## src/rtl/hamming_cw_deserializer.sv

```systemverilog
// Bit-serial to parallel codeword collector with a one-entry valid/ready output buffer.
// Frames start on sof; a long inter-bit gap or a fresh sof mid-frame aborts the partial frame.
module hamming_cw_deserializer #(
  parameter int unsigned CW_WIDTH  = 8,
  parameter int unsigned TIMEOUT   = 255,
  parameter int unsigned CNT_WIDTH = 8
) (
  input  logic                 clk,
  input  logic                 rst,
  input  logic                 bit_in,
  input  logic                 bit_valid,
  input  logic                 sof,
  input  logic                 clr_stats,
  output logic [CW_WIDTH-1:0]  cw_data,
  output logic                 cw_valid,
  input  logic                 cw_ready,
  output logic                 busy,
  output logic                 overrun,
  output logic [CNT_WIDTH-1:0] frame_err_cnt,
  output logic [CNT_WIDTH-1:0] drop_cnt
);

  localparam int unsigned IDX_W = $clog2(CW_WIDTH);
  localparam int unsigned TMR_W = $clog2(TIMEOUT + 1);

  localparam logic [0:0] IDLE  = 1'b0;
  localparam logic [0:0] SHIFT = 1'b1;

  localparam logic [IDX_W-1:0]     LAST_IDX = IDX_W'(CW_WIDTH - 1);
  localparam logic [TMR_W-1:0]     TMR_LAST = TMR_W'(TIMEOUT - 1);
  localparam logic [CNT_WIDTH-1:0] CNT_MAX  = '1;

  logic [0:0]           state_q, state_d;
  logic [CW_WIDTH-1:0]  shift_q, shift_d;
  logic [IDX_W-1:0]     idx_q, idx_d;
  logic [TMR_W-1:0]     timer_q, timer_d;
  logic                 complete, abort;
  logic [CW_WIDTH-1:0]  done_word;

  logic [CW_WIDTH-1:0]  cw_data_q;
  logic                 cw_valid_q;
  logic                 overrun_q;
  logic [CNT_WIDTH-1:0] ferr_q, drop_q;
  logic                 load, drop;

  always_comb begin
    state_d   = state_q;
    shift_d   = shift_q;
    idx_d     = idx_q;
    timer_d   = timer_q;
    complete  = 1'b0;
    abort     = 1'b0;
    done_word = shift_q;
    case (state_q)
      IDLE: begin
        if (bit_valid && sof) begin
          shift_d    = '0;
          shift_d[0] = bit_in;
          idx_d      = IDX_W'(1);
          timer_d    = '0;
          state_d    = SHIFT;
        end
      end
      SHIFT: begin
        if (bit_valid && sof) begin
          // Restart on the new sof bit; the old partial frame counts as an error.
          abort      = 1'b1;
          shift_d    = '0;
          shift_d[0] = bit_in;
          idx_d      = IDX_W'(1);
          timer_d    = '0;
        end else if (bit_valid) begin
          shift_d[idx_q] = bit_in;
          idx_d          = idx_q + IDX_W'(1);
          timer_d        = '0;
          if (idx_q == LAST_IDX) begin
            complete  = 1'b1;
            done_word = shift_d;
            shift_d   = '0;
            idx_d     = '0;
            state_d   = IDLE;
          end
        end else if (timer_q == TMR_LAST) begin
          abort   = 1'b1;
          shift_d = '0;
          idx_d   = '0;
          timer_d = '0;
          state_d = IDLE;
        end else begin
          timer_d = timer_q + TMR_W'(1);
        end
      end
      default: state_d = IDLE;
    endcase
  end

  assign load = complete && (!cw_valid_q || cw_ready);
  assign drop = complete && cw_valid_q && !cw_ready;

  always_ff @(posedge clk or posedge rst) begin
    if (rst) begin
      state_q <= IDLE;
      shift_q <= '0;
      idx_q   <= '0;
      timer_q <= '0;
    end else begin
      state_q <= state_d;
      shift_q <= shift_d;
      idx_q   <= idx_d;
      timer_q <= timer_d;
    end
  end

  always_ff @(posedge clk or posedge rst) begin
    if (rst) begin
      cw_data_q  <= '0;
      cw_valid_q <= 1'b0;
    end else if (load) begin
      cw_data_q  <= done_word;
      cw_valid_q <= 1'b1;
    end else if (cw_valid_q && cw_ready) begin
      cw_valid_q <= 1'b0;
    end
  end

  // Clear takes priority over any same-cycle increment.
  always_ff @(posedge clk or posedge rst) begin
    if (rst) begin
      overrun_q <= 1'b0;
      ferr_q    <= '0;
      drop_q    <= '0;
    end else if (clr_stats) begin
      overrun_q <= 1'b0;
      ferr_q    <= '0;
      drop_q    <= '0;
    end else begin
      if (abort && ferr_q != CNT_MAX) ferr_q <= ferr_q + CNT_WIDTH'(1);
      if (drop) begin
        overrun_q <= 1'b1;
        if (drop_q != CNT_MAX) drop_q <= drop_q + CNT_WIDTH'(1);
      end
    end
  end

  assign cw_data       = cw_data_q;
  assign cw_valid      = cw_valid_q;
  assign busy          = (state_q == SHIFT);
  assign overrun       = overrun_q;
  assign frame_err_cnt = ferr_q;
  assign drop_cnt      = drop_q;

endmodule

```

## config.mk

```make
export PLATFORM = ihp-sg13g2
export DESIGN_NAME = hamming_cw_deserializer
export DESIGN_NICKNAME = d
export VERILOG_FILES = /design/src/rtl/hamming_cw_deserializer.sv
export SDC_FILE = /design/constraint.sdc
export NUM_CORES = 1
export LEC_CHECK = 0
export BUFFER_PORTS_ARGS = -buffer_cell sg13g2_buf_2
export CORE_MARGIN = 30
export CORE_UTILIZATION = 52
export DETAILED_ROUTE_END_ITERATION = 10
export GPL_ROUTABILITY_DRIVEN = 0
export PLACE_DENSITY = 0.74
export SYNTH_ARGS = -nofsm -noshare
export SYNTH_HDL_FRONTEND = slang
export SYNTH_SLANG_ARGS = --single-unit
```

## constraint.sdc

```tcl
create_clock -name clk -period 2 [get_ports clk]
set_clock_uncertainty 0.15 [all_clocks]
set_input_delay 0.3 -clock clk [delete_from_list [all_inputs] [get_ports clk]]
set_output_delay 0.3 -clock clk [all_outputs]
set_load 0.01 [all_outputs]
```

# == Word-level counts from Yosys, hierarchy flattened ==
# Index checks and enable logic that the tools add are counted.
# word_totals
regBits,46
output_inout_bits,27
wordCells,85
# classes
addsub,4
magnitude_cmp,2
eq_ne,6
mux,47
bitwise,1
n_reduce_logical,16
# ops
op,n
two-way mux 8 bit,18
one-hot mux 8 bit (2 select lines),2
"adder 8 x 1 -> 8 bit, second input constant",3
two-way mux 1 bit,18
"!= test 8 bit, second input constant",2
two-way mux 3 bit,5
bitwise mux 8 bit,1
"== test 8 bit, second input constant",1
nonzero test 2 bit,4
logical AND 1 bit,7
one-hot mux 3 bit (2 select lines),1
"less-than comparator 3 x 4 -> 1 bit, second input constant",1
"!= test 4 x 2 -> 1 bit, second input constant",1
AND reduction 2 bit,2
"adder 3 x 1 -> 3 bit, second input constant",1
demux 1 bit (select 3 bit),1
"== test 3 bit, second input constant",1
"greater-or-equal comparator 3 x 1 -> 1 bit, second input constant",1
logical NOT 1 bit,2
"!= test 2 bit, second input constant",1
one-hot mux 1 bit (2 select lines),1
logical OR 1 bit,1
inverter 1 bit,1

# == Logic depth before layout (Yosys ltp) ==
# Gate-level depths: netlist of the first run.
# logic_depth
word_depth,9
depth_mapped,6
depth_no_buf,4

# == Worst setup path after synthesis of the first run ==
# Ideal clock, no wire load.
# synth_timing
path_kind,input to register
start,input sof
end,register drop_q[2] (netlist: drop_cnt[2])
setup_ps,122
t_arrival_ps,974
path_slack_ps,754
stages,5
path_cell_list,nand3b_1 -> or3_1 -> buf_4 -> nor3_2 -> mux2_1
# synth_via
elab_chain_len,7
# synth_rtl
element,line,source
start: declaration,12,"input logic sof,"
logical AND 1 bit,65,if (bit_valid && sof) begin
two-way mux 1 bit,65,
two-way mux 1 bit,54,case (state_q)
logical AND 1 bit (2 in series),98,assign drop = complete && cw_valid_q && !cw_ready;
nonzero test 2 bit (no source line),n/a,
AND reduction 2 bit (no source line),n/a,
end signal: assignment,140,if (drop_q != CNT_MAX) drop_q <= drop_q + CNT_WIDTH'(1);
end: declaration,43,"logic [CNT_WIDTH-1:0] ferr_q, drop_q;"
# Every way passes these cells.
# A chain may end at the register's enable or synchronous reset.

# == Worst setup path in the final report of the first run ==
# layout_timing
start,register state_q (netlist: busy)
end,register cw_data_q[6] (netlist: cw_data[6])
# layout_via
elab_chain_len,2
# layout_rtl
element,line,source
start: declaration,33,"logic [0:0] state_q, state_d;"
start signal: assignment,107,state_q <= state_d;
two-way mux 1 bit,54,
logical AND 1 bit,97,assign load = complete && (!cw_valid_q || cw_ready);
end signal: assignment,119,cw_data_q <= done_word;
end: declaration,40,logic [CW_WIDTH-1:0] cw_data_q;
# Parallel ways exist; a longest one is shown, timed or not.

==> metrics.md, run 1 <==
| Metric | Value |
|---|---|
| Outcome | finished clean |
| Post-synthesis compound-gate area fraction | 11.9% |
| Cells on worst reg2reg path | 5 |
| Worst Tran Pin Value | between 0.3 and 0.4 ns |
| Largest net degree at the start of global routing | 9 |
| Final Util | 58.5% |
| Die Span Y | between 150 and 200 um |
| Core outline area | 8320 um^2 |
| Final hold vios | 0 |
| Post-CTS setup buffer count | 0 |
| Detailed-route via count | just over 2000 |
| Max_slew headroom | a little under nine tenths |
| R2r startpoint | busy |
| Post-Syn Area per Cell | ~16 um^2 |
| WHS Path Cells | 3 |
| Crit Path Class | register to register |
| Antenna-violating nets left | 0 |
| Layout cell share with drive strength beyond 1 | 14.7% |
| Tcrit/Tclk final | 72.5% |
| Max incr delay on CP | 0.27 ns |
| Final setup fails | 0 |
| Yosys warning count | 1 |
| Hold_buf cts | 0 |
| GRT Overall Usage | 4.50% |
| Main synth FF type | dfrbpq_1 |
| Tap Cells | 0 |
| Clock Root Buffer | buf_4 |
| Largest family of logic cells by synthesized area | simple AND/OR/NAND/NOR gates |
| Worst Path Required | 1.96 ns |
| Global-route wire length before repair | 12.1 mm |
| Worst VDD drop | 1.93 mV |
| Bufs and invs on worst path | 1 |
| CTS Buf Count | 9 |
| ANT cells | 0 |
| TritonCTS clock tree | done |
| Crit path launch | busy |
| Hold path start | bit_in |
| P&R area growth vs syn | 10.1% |
| Simple-gate share of the synthesized area | 26.2% |
| Mux cell area share after synthesis | 4.93% |
| Crit-path slowest cell | nand3b_1 |
| Synth Cell Area | 4420 um^2 |
| Global route overflow | 0 |
| XOR/XNOR Fraction of Synth Area | 1.97% |
| DR WL/cell | 23.9 um |
| Worst-path cell chain | buf_1, nand3b_1, nor2_1, and2_1, mux2_1 |
| Sequential power share | 72.2% |
| Initial antenna violation count | 0 |
| HP Class | input port to register |
| Syn nets | 278 |
| Clk sinks | 45 |
| Post-Synthesis Cells | between 200 and 300 |
| Critical path fanouts, max | 8 |
| Int Pwr | 1.47 mW |
| Power share of the combinational group | around 7.4% |
| Vias per inst | 6.38 |
| PwrDens | 364 nW/um^2 |
| FF-to-FF End | cw_data[6] |
| Final worst path period need | 1.45 ns |
| Max-fanout violation count | 0 |
| Setup TNS | 0 ns |
| Clock Pin Slew Worst Setup and Hold Paths | ~0.04 ns |
| Post-synthesis register bit count | 45 |
| Row Count | 24 |
| RSZ-0062 raised after global routing | false |
| Max-slew violation count | 0 |
| Net Sw Power | roughly 300 uW |
| Setup crit end kind | register |
| Io pins | 34 |
| Sequential area share after synthesis | 49.9% |
| DR DRC count | 0 |
| Clk Latency, worst-skew pair | around 0.23 ns |
| Hold worst-path end | shift_q[3] |
| Iter 0 DRT Violations | between 100 and 150 |
| CP startpoint kind | register |
| Die width | about 150 um |
| Clock Path Buffers | 2 |
| Sw Ratio | 16.9% |
| H-tree depth | 3 |
| Leakage | 238 nW |
| Vias in the first global route | 2033 |
| Netlist cell types | 29 |
| Port bufs | 33 |
| 1st-pass router iterations | 4 |
| Post-Route WL | 7.66 mm |
| CP top delay family | simple AND/OR/NAND/NOR gates |
| Worst path arrival time | 1.41 ns |
| Max-Cap Viols | 0 |
| Peak Freq | 690 MHz |
| Dpl hpwl | 5.98 mm |
| Worst reg-to-reg setup slack | ~0.55 ns |
| Initial core utilization | 53.1% |
| Clock power share | 20.4% |
| Die area | 23200 um^2 |
| CTS-repair resized insts | 0 |
| Nets | 326 |
==> tightest hold or removal path: cells and delay by family <==
kind | cells | cell delay, ns
AOI/OAI and AO/OA | 1 | 0.04
buffers and inverters | 1 | 0.09
and+or+nand+nor | 1 | 0.05
==> sequential cells by signal, summed over array words and instances (netlist names) <==
register	flops
busy	1
cw_data	8
shift_q	7
idx_q	3
overrun	1
timer_q	8
cw_valid	1
drop_cnt	8
frame_err_cnt	8
==> through the flow <==
stage | setup WS (ns) | area [um^2] | hold WS [ns] | std cells | power [mW]
finish | 0.550 | 4870 | 0.140 | 320 | 1.77
floorplan | 0.557 | 4420 | 0.126 | 271 | 1.39
global placement | 0.538 | 4720 | 0.136 | 308 | 1.42
global route | 0.460 | 4870 | 0.132 | 320 | 1.84
CTS | 0.556 | 4870 | 0.131 | 320 | 1.79
detailed placement | 0.534 | 4720 | 0.144 | 308 | 1.43
==> final cells by class <==
class / instances / area, um^2
Fill cell: 445 / 3450
Clock inverter: 3 / 16.3
Sequential cell: 45 / 2200
Timing Repair Buffer: 48 / 408
Inverter: 22 / 120
Clock buffer: 9 / 131
Multi-Input combinational cell: 193 / 1990
==> worst max-delay path by stage <==
| stage | end | cells after the start |
|---|---|---|
| after global placement | frame_err_cnt[0] | 5 |
| after floorplan | busy | 1 |
| after global routing | cw_data[6] | 5 |
| final | cw_data[6] | 5 |
| after detailed placement | frame_err_cnt[0] | 5 |
| after CTS | cw_data[6] | 5 |
==> per-layer routing <==
metal | part of all wire, % | global-route usage (%) | routed length [um]
Metal4 | 2.7 | 0 | 204
Metal5 | 0 | 0 | 0
Metal2 | 54 | 11.5 | 4110
Metal3 | 44 | 7.01 | 3350
==> Yosys cell counts (3+ instances only) <==
cell type / count / share of area [%]
a22oi_1: 6 / 1.5
or3_1: 3 / 0.86
nor3_1: 9 / 1.8
inv_1: 22 / 2.7
nand2_1: 21 / 3.4
a21oi_1: 14 / 2.9
nor4_1: 5 / 1.2
and4_1: 7 / 2.3
nor3_2: 4 / 1.5
nand3_1: 15 / 3.1
and2_1: 3 / 0.62
xnor2_1: 5 / 1.6
nor2b_1: 15 / 3.1
nor2_1: 20 / 3.3
buf_2: 3 / 0.62
nand4_1: 8 / 2.0
dfrbpq_1: 45 / 50
a221oi_1: 4 / 1.3
mux2_1: 12 / 4.9
o21ai_1: 29 / 6.0
and3_1: 6 / 1.7
buf_1: 6 / 0.99
==> cells by family after synthesis <==
group,count (synthesis)
AOI/OAI and AO/OA,54
xor gates and xnor gates,6
buffers and inverters,33
DFF,45
muxes,12
and+or+nand+nor,121
==> power groups by stage <==
stage,Combinational (mW),Sequential [mW],Clock (mW)
finish,0.131,1.28,0.362
global route,0.146,1.28,0.409
CTS,0.131,1.28,0.377
detailed placement,0.130,1.30,0
global placement,0.128,1.29,0
floorplan,0.0979,1.29,0
==> layout by cell type, fill, tap and decap left out, drive strengths merged <==
cell    synthesis  final
buf            11     57
dfrbpq         45     45
o21ai          29     29
inv            22     25
nand2          22     22
nor2           20     20
nand3          15     15
nor2b          15     15
a21oi          14     14
nor3           13     13
mux2           12     12
nand4           8      8
and4            7      7
and3            6      6
a22oi           6      6
nor4            5      5
xnor2           5      5
a221oi          4      4
and2            3      3
or3             3      3
nand2b          2      2
nand3b          2      2
a21o            1      1
xor2            1      1
Power figures use the tool's default switching activity.
==> inputs of run 2 (changes only) <==
--- a/config.mk
+++ b/config.mk
@@ -10,7 +10,7 @@
 export CORE_UTILIZATION = 52
 export DETAILED_ROUTE_END_ITERATION = 10
 export GPL_ROUTABILITY_DRIVEN = 0
-export PLACE_DENSITY = 0.74
+export PLACE_DENSITY = 0.77
 export SYNTH_ARGS = -nofsm -noshare
 export SYNTH_HDL_FRONTEND = slang
 export SYNTH_SLANG_ARGS = --single-unit
==> constraint.sdc (replaced) <==
create_clock -name clk -period 1.2 [get_ports clk]
set_clock_uncertainty 0.15 [all_clocks]
set_input_delay 0.18 -clock clk [delete_from_list [all_inputs] [get_ports clk]]
set_output_delay 0.18 -clock clk [all_outputs]
set_load 0.01 [all_outputs]
==> metrics.md, run 2 (same netlist as run 1, synthesis figures left out) <==
| Metric | Value |
|---|---|
| Initial antenna violation count | 0 (unchanged) |
| Global route overflow | 0 (unchanged) |
| Worst Tran Pin Value | 0.223 ns (-0.151 ns) |
| GRT Overall Usage | 4.96% (+0.46 points) |
| Detailed-route via count | 2249 (+10%) |
| WP depth | 5 (unchanged) |
| Commonest non-fill, non-tap cell in the layout | buf_1 |
| Tap Cells | 0 (unchanged) |
| Metal3 wire length | 3.50 mm (+4.7%) |
| Initial core utilization | 53.1% (unchanged) |
| Clk sinks | 45 (unchanged) |
| Leakage | 210 nW (-12%) |
| 1st-pass router iterations | 4 (unchanged) |
| H-tree depth | 3 (unchanged) |
| ANT cells | 0 (unchanged) |
| Final hold vios | 0 (unchanged) |
| Final worst path period need | 1.20 ns (-0.254 ns) |
| Outcome | finished clean |
| CTS Buf Count | 9 (unchanged) |
| PwrDens | 563 nW/um^2 (+55%) |
| Total Power | 3.01 mW (+70%) |
| DR DRC count | 0 (unchanged) |
| Vias per inst | 6.13 (-4.0%) |
| Critical path fanouts, max | 5 (-3) |
| Crit-path slowest cell | dfrbpq_1 |
| Iter 0 DRT Violations | 192 (+88%) |
| Clock Pin Slew Worst Setup and Hold Paths | 0.05 ns (about the same) |
| Post-Route WL | 8.50 mm (+11%) |
| Worst VDD drop | 9.22 mV (+380%) |
| DR WL/cell | 23.2 um (-3.2%) |
| Row Count | 24 (unchanged) |
| Max-Cap Viols | 0 (unchanged) |
| Worst path arrival time | 1.16 ns (-0.25 ns) |
| HP Class | input port to async pin |
| Max incr delay on CP | 0.20 ns (-0.07 ns) |
| Clock Path Buffers | 2 (unchanged) |
| Io pins | 34 (unchanged) |
| Global-route wire length before repair | 13.3 mm (+9.9%) |
| Setup TNS | 0 ns (unchanged) |
| Setup crit end kind | register |
| CP top delay family | simple AND/OR/NAND/NOR gates |
| Antenna-violating nets left | 0 (unchanged) |
| Layout cell share with drive strength beyond 1 | 20.7% (+6.0 points) |
| P&R area growth vs syn | 21.1% |
| Worst-path cell chain | buf_1, nand3_1, nor2_1, and4_1, nor3_1 |
| Port bufs | 33 (unchanged) |
| Vias in the first global route | 2200 (+8.2%) |
| RSZ-0062 raised after global routing | true |
| Dpl hpwl | 6.37 mm (+6.6%) |
| Max-slew violation count | 0 (unchanged) |
| Die Span Y | 152 um (unchanged) |
| Max-fanout violation count | 0 (unchanged) |
| Cells on worst reg2reg path | 5 (unchanged) |
| Crit Path Class | register to register |
| Clk Latency, worst-skew pair | 0.24 ns (about the same) |
| Clock Root Buffer | buf_4 |
| Leading cell types in the layout, fill and taps excluded | 46 x buf_1, 44 x buf_2, 42 x dfrbpq_1 |
| Die area | 23200 um^2 (unchanged) |
| Bufs and invs on worst path | 1 (unchanged) |
| Die width | 152 um (unchanged) |
| Core outline area | 8320 um^2 (unchanged) |
| Max_slew headroom | 91.1% (+6.0 points) |
| Metal4 wire length | 322 um (+58%) |
| Nets | 373 (+14%) |
| TritonCTS clock tree | done |
| Largest net degree at the start of global routing | 9 (unchanged) |
| Peak Freq | 836 MHz (+21%) |
| Worst Path Required | 1.16 ns (-0.80 ns) |
| Metal2 WL | 4.67 mm (+14%) |
| Final setup fails | 0 (unchanged) |
| Tcrit/Tclk final | 99.7% (+27 points) |
| CP startpoint kind | register |
==> run 2: repair_timing <==
action / in CTS / in global routing
setup buffers: 0 / 2
pin swaps: 2 / 14
hold buffers: 2 / 0
gates resized for setup: 3 / 16
hold endpoints to repair: 2 / 0
endpoints found under the setup margin: 4 / 38
==> run 2: report_power, final <==
part           internal [mW]  total, mW  switching [mW]
registers               2.10       2.12          0.0209
logic                  0.116      0.292           0.176
clock network          0.283      0.606           0.323
total                   2.49       3.01           0.520
==> run 2: final timing paths <==
check | start | endpoint | slack (ns)
min in group clk | sof | busy | 0.08
max in group asynchronous | rst | shift_q[2] | 0.54
worst min register to register | shift_q[2] | shift_q[2] | 0.15
worst min-delay path | rst | busy | 0.06
worst max-delay path | drop_cnt[1] | drop_cnt[6] | 0.004
worst max register to register | drop_cnt[1] | drop_cnt[6] | 0.004
==> run 2: cell type report <==
type,instances,area [um^2]
inverters,22,122
clock inverters,3,16.3
multi-input cells,193,2040
fillers,442,2970
flip-flops and latches,45,2210
repair buffers,95,836
clock buffers,9,131
==> run 2: metrics by stage <==
| step | instances | hold WS (ns) | setup WS, ns | instance area, um^2 | util (%) |
|---|---|---|---|---|---|
| CTS | 365 | 0.0494 | 0.000558 | 5280 | 63.5 |
| detailed placement | 351 | 0.145 | -0.0248 | 5090 | 61.2 |
| global placement | 351 | 0.143 | -0.00261 | 5090 | 61.2 |
| global route | 367 | 0.0423 | -0.0616 | 5350 | 64.3 |
| finish | 367 | 0.0611 | 0.00419 | 5350 | 64.3 |
| floorplan | 271 | 0.126 | 0.000887 | 4420 | - |
==> run 2: worst register-to-register path, stage by stage, from the launching register on <==
cell and delay [ns]:
dfrbpq_1 0.20, buf_1 0.14, nand3_1 0.20, nor2_1 0.15, and4_1 0.19, nor3_1 0.04
==> run 2: routing by layer <==
layer,part of all wire [%],global-route usage (%)
Metal2,55,12.7
Metal3,41,7.74
Metal4,3.8,0
Metal5,0,0
==> inputs of run 3 (changes only) <==
==> constraint.sdc (replaced) <==
create_clock -name clk -period 1.2 [get_ports clk]
set_clock_uncertainty 0.15 [all_clocks]
set_input_delay 0.24 -clock clk [delete_from_list [all_inputs] [get_ports clk]]
set_output_delay 0.24 -clock clk [all_outputs]
set_load 0.01 [all_outputs]
==> metrics.md, run 3 (same netlist as run 1, synthesis figures left out) <==
| Metric | Value |
|---|---|
| GRT Overall Usage | 4.98% (+0.017 points) |
| Worst Path Required | 1.16 ns (about the same) |
| TritonCTS clock tree | done |
| Tcrit/Tclk final | 99.0% (-0.64 points) |
| Max-slew violation count | 0 (unchanged) |
| Final setup fails | 0 (unchanged) |
| Dpl ws | -0.109 ns (-0.0842 ns) |
| Crit Path Class | register to register |
| Tap Cells | 0 (unchanged) |
| Crit-path slowest cell | dfrbpq_2 |
| CP startpoint kind | register |
| Iter 0 DRT Violations | 168 (-13%) |
| Outcome | finished clean |
| Worst path arrival time | 1.14 ns (-0.02 ns) |
| Port bufs | 33 (unchanged) |
| Clock Path Buffers | 2 (unchanged) |
| FF-to-FF End | drop_cnt[6] |
| R2r startpoint | busy |
| Clock Root Buffer | buf_4 |
| 1st-pass router iterations | 4 (unchanged) |
| DR WL/cell | 23.1 um (-0.19%) |
| WHS Path Cells | 3 |
| Worst-path cell chain | nand3b_1, buf_2, nor3_2, buf_2, and4_1, nor3_2 |
| CP top delay family | simple AND/OR/NAND/NOR gates |
| Worst reg-to-reg setup slack | 0.01 ns (about the same) |
| Max_slew headroom | 90.3% (-0.77 points) |
| Die width | 152 um (unchanged) |
| Max-Cap Viols | 0 (unchanged) |
| Core outline area | 8320 um^2 (unchanged) |
| Peak Freq | 842 MHz (+0.64%) |
| Setup TNS | 0 ns (unchanged) |
| Antenna-violating nets left | 0 (unchanged) |
| Vias in the first global route | 2209 (+0.41%) |
| Io pins | 34 (unchanged) |
| Crit path launch | busy |
| Post-Route WL | 8.76 mm (+3.1%) |
| Leading cell types in the layout, fill and taps excluded | 56 x buf_1, 45 x buf_2, 37 x dfrbpq_1 |
| Clk sinks | 45 (unchanged) |
| Bufs and invs on worst path | 2 (+1) |
| Row Count | 24 (unchanged) |
| Max incr delay on CP | 0.21 ns (about the same) |
| Dpl hpwl | 6.57 mm (+3.1%) |
| Leakage | 206 nW (-1.7%) |
| Final Util | 65.5% (+1.2 points) |
| Hold_ws | 0.0713 ns (+0.0102 ns) |
| Nets | 385 (+3.2%) |
| Setup WS post-layout | 0.0118 ns (+0.00766 ns) |
| Clk Latency, worst-skew pair | 0.23 ns (about the same) |
| Initial core utilization | 53.1% (unchanged) |
| Die Span Y | 152 um (unchanged) |
| Layout cell share with drive strength beyond 1 | 22.2% (+1.5 points) |
| Global-route wire length before repair | 13.5 mm (+1.5%) |
| Largest net degree at the start of global routing | 9 (unchanged) |
| Hold worst-path end | shift_q[3] |
| H-tree depth | 3 (unchanged) |
| PwrDens | 556 nW/um^2 (-1.3%) |
| Global route overflow | 0 (unchanged) |
| Max-fanout violation count | 0 (unchanged) |
| Cells on worst reg2reg path | 6 (+1) |
| Critical path fanouts, max | 6 (+1) |
| Worst VDD drop | 5.82 mV (-37%) |
| Commonest non-fill, non-tap cell in the layout | buf_1 |
| Final worst path period need | 1.19 ns (-0.00766 ns) |
| Die area | 23200 um^2 (unchanged) |
| RSZ-0062 raised after global routing | true |
| DR DRC count | 0 (unchanged) |
| Vias per inst | 6.06 (-1.1%) |
| Final hold vios | 0 (unchanged) |
| Initial antenna violation count | 0 (unchanged) |
| Setup crit end kind | register |
| Detailed-route via count | 2297 (+2.1%) |
| Clock Pin Slew Worst Setup and Hold Paths | 0.05 ns (about the same) |
| CTS Buf Count | 9 (unchanged) |
| Worst Tran Pin Value | 0.243 ns (+0.0193 ns) |
| Hold path start | bit_in |
| HP Class | input port to register |
| ANT cells | 0 (unchanged) |
| P&R area growth vs syn | 23.2% |
run 3: cell count changes in the layout (fill, tap and decap cells not counted), moves of 2 or more:
cell / before / now
buf_4: 9 / 12
nand2_1: 21 / 19
buf_1: 46 / 56
dfrbpq_2: 3 / 8
dfrbpq_1: 42 / 37
nand2_2: 1 / 3
run 3: how the worst max path moves through the flow:
stage | end | cells after the start
6_report | drop_cnt[6] | 6
3_5_place_dp | shift_q[6] | 7
5_1_grt | drop_cnt[6] | 6
2_1_floorplan | drop_cnt[2] | 5
4_1_cts | drop_cnt[6] | 6
3_3_place_gp | shift_q[5] | 7
run 3: what timing repair did:
action,in CTS,in global routing
hold buffers,0,1
resized for setup,2,22
setup buffers,0,11
setup endpoints to repair,5,30
pin swaps,0,12
endpoints found under the hold margin,0,1
run 3: report_power, final:
| group | total, mW | switching [mW] | internal [mW] |
|---|---|---|---|
| registers | 2.12 | 0.0200 | 2.10 |
| logic | 0.302 | 0.178 | 0.124 |
| clock network | 0.610 | 0.327 | 0.283 |
run 3: area by class of cell:
class                           count  area [um^2]
Clock buffer                        9          131
Clock inverter                      3         16.3
Timing Repair Buffer              107          922
Inverter                           22          122
Sequential cell                    45         2220
Fill cell                         424         2870
Multi-Input combinational cell    193         2040
run 3: worst min-delay path, cell delays in order:
cell	delay [ns]
buf_2	0.09
nand4_1	0.05
o21ai_1	0.04
run 3: metal layers:
layer	vias up	track usage, %	wire (um)	part of all wire, %
Metal5	-	0	0	0
Metal4	0	0.0579	257	2.9
Metal3	57	7.56	3600	41
Metal2	1036	12.9	4900	56
Metal1	1204	-	-	-
run 3: stage by stage:
step	std cells	instance area (um^2)	total power, mW
final	379	5450	3.03
after CTS	367	5280	3.03
after global placement	355	5130	2.41
after detailed placement	355	5130	2.42
after global routing	379	5450	3.13
after floorplan	271	4420	2.31
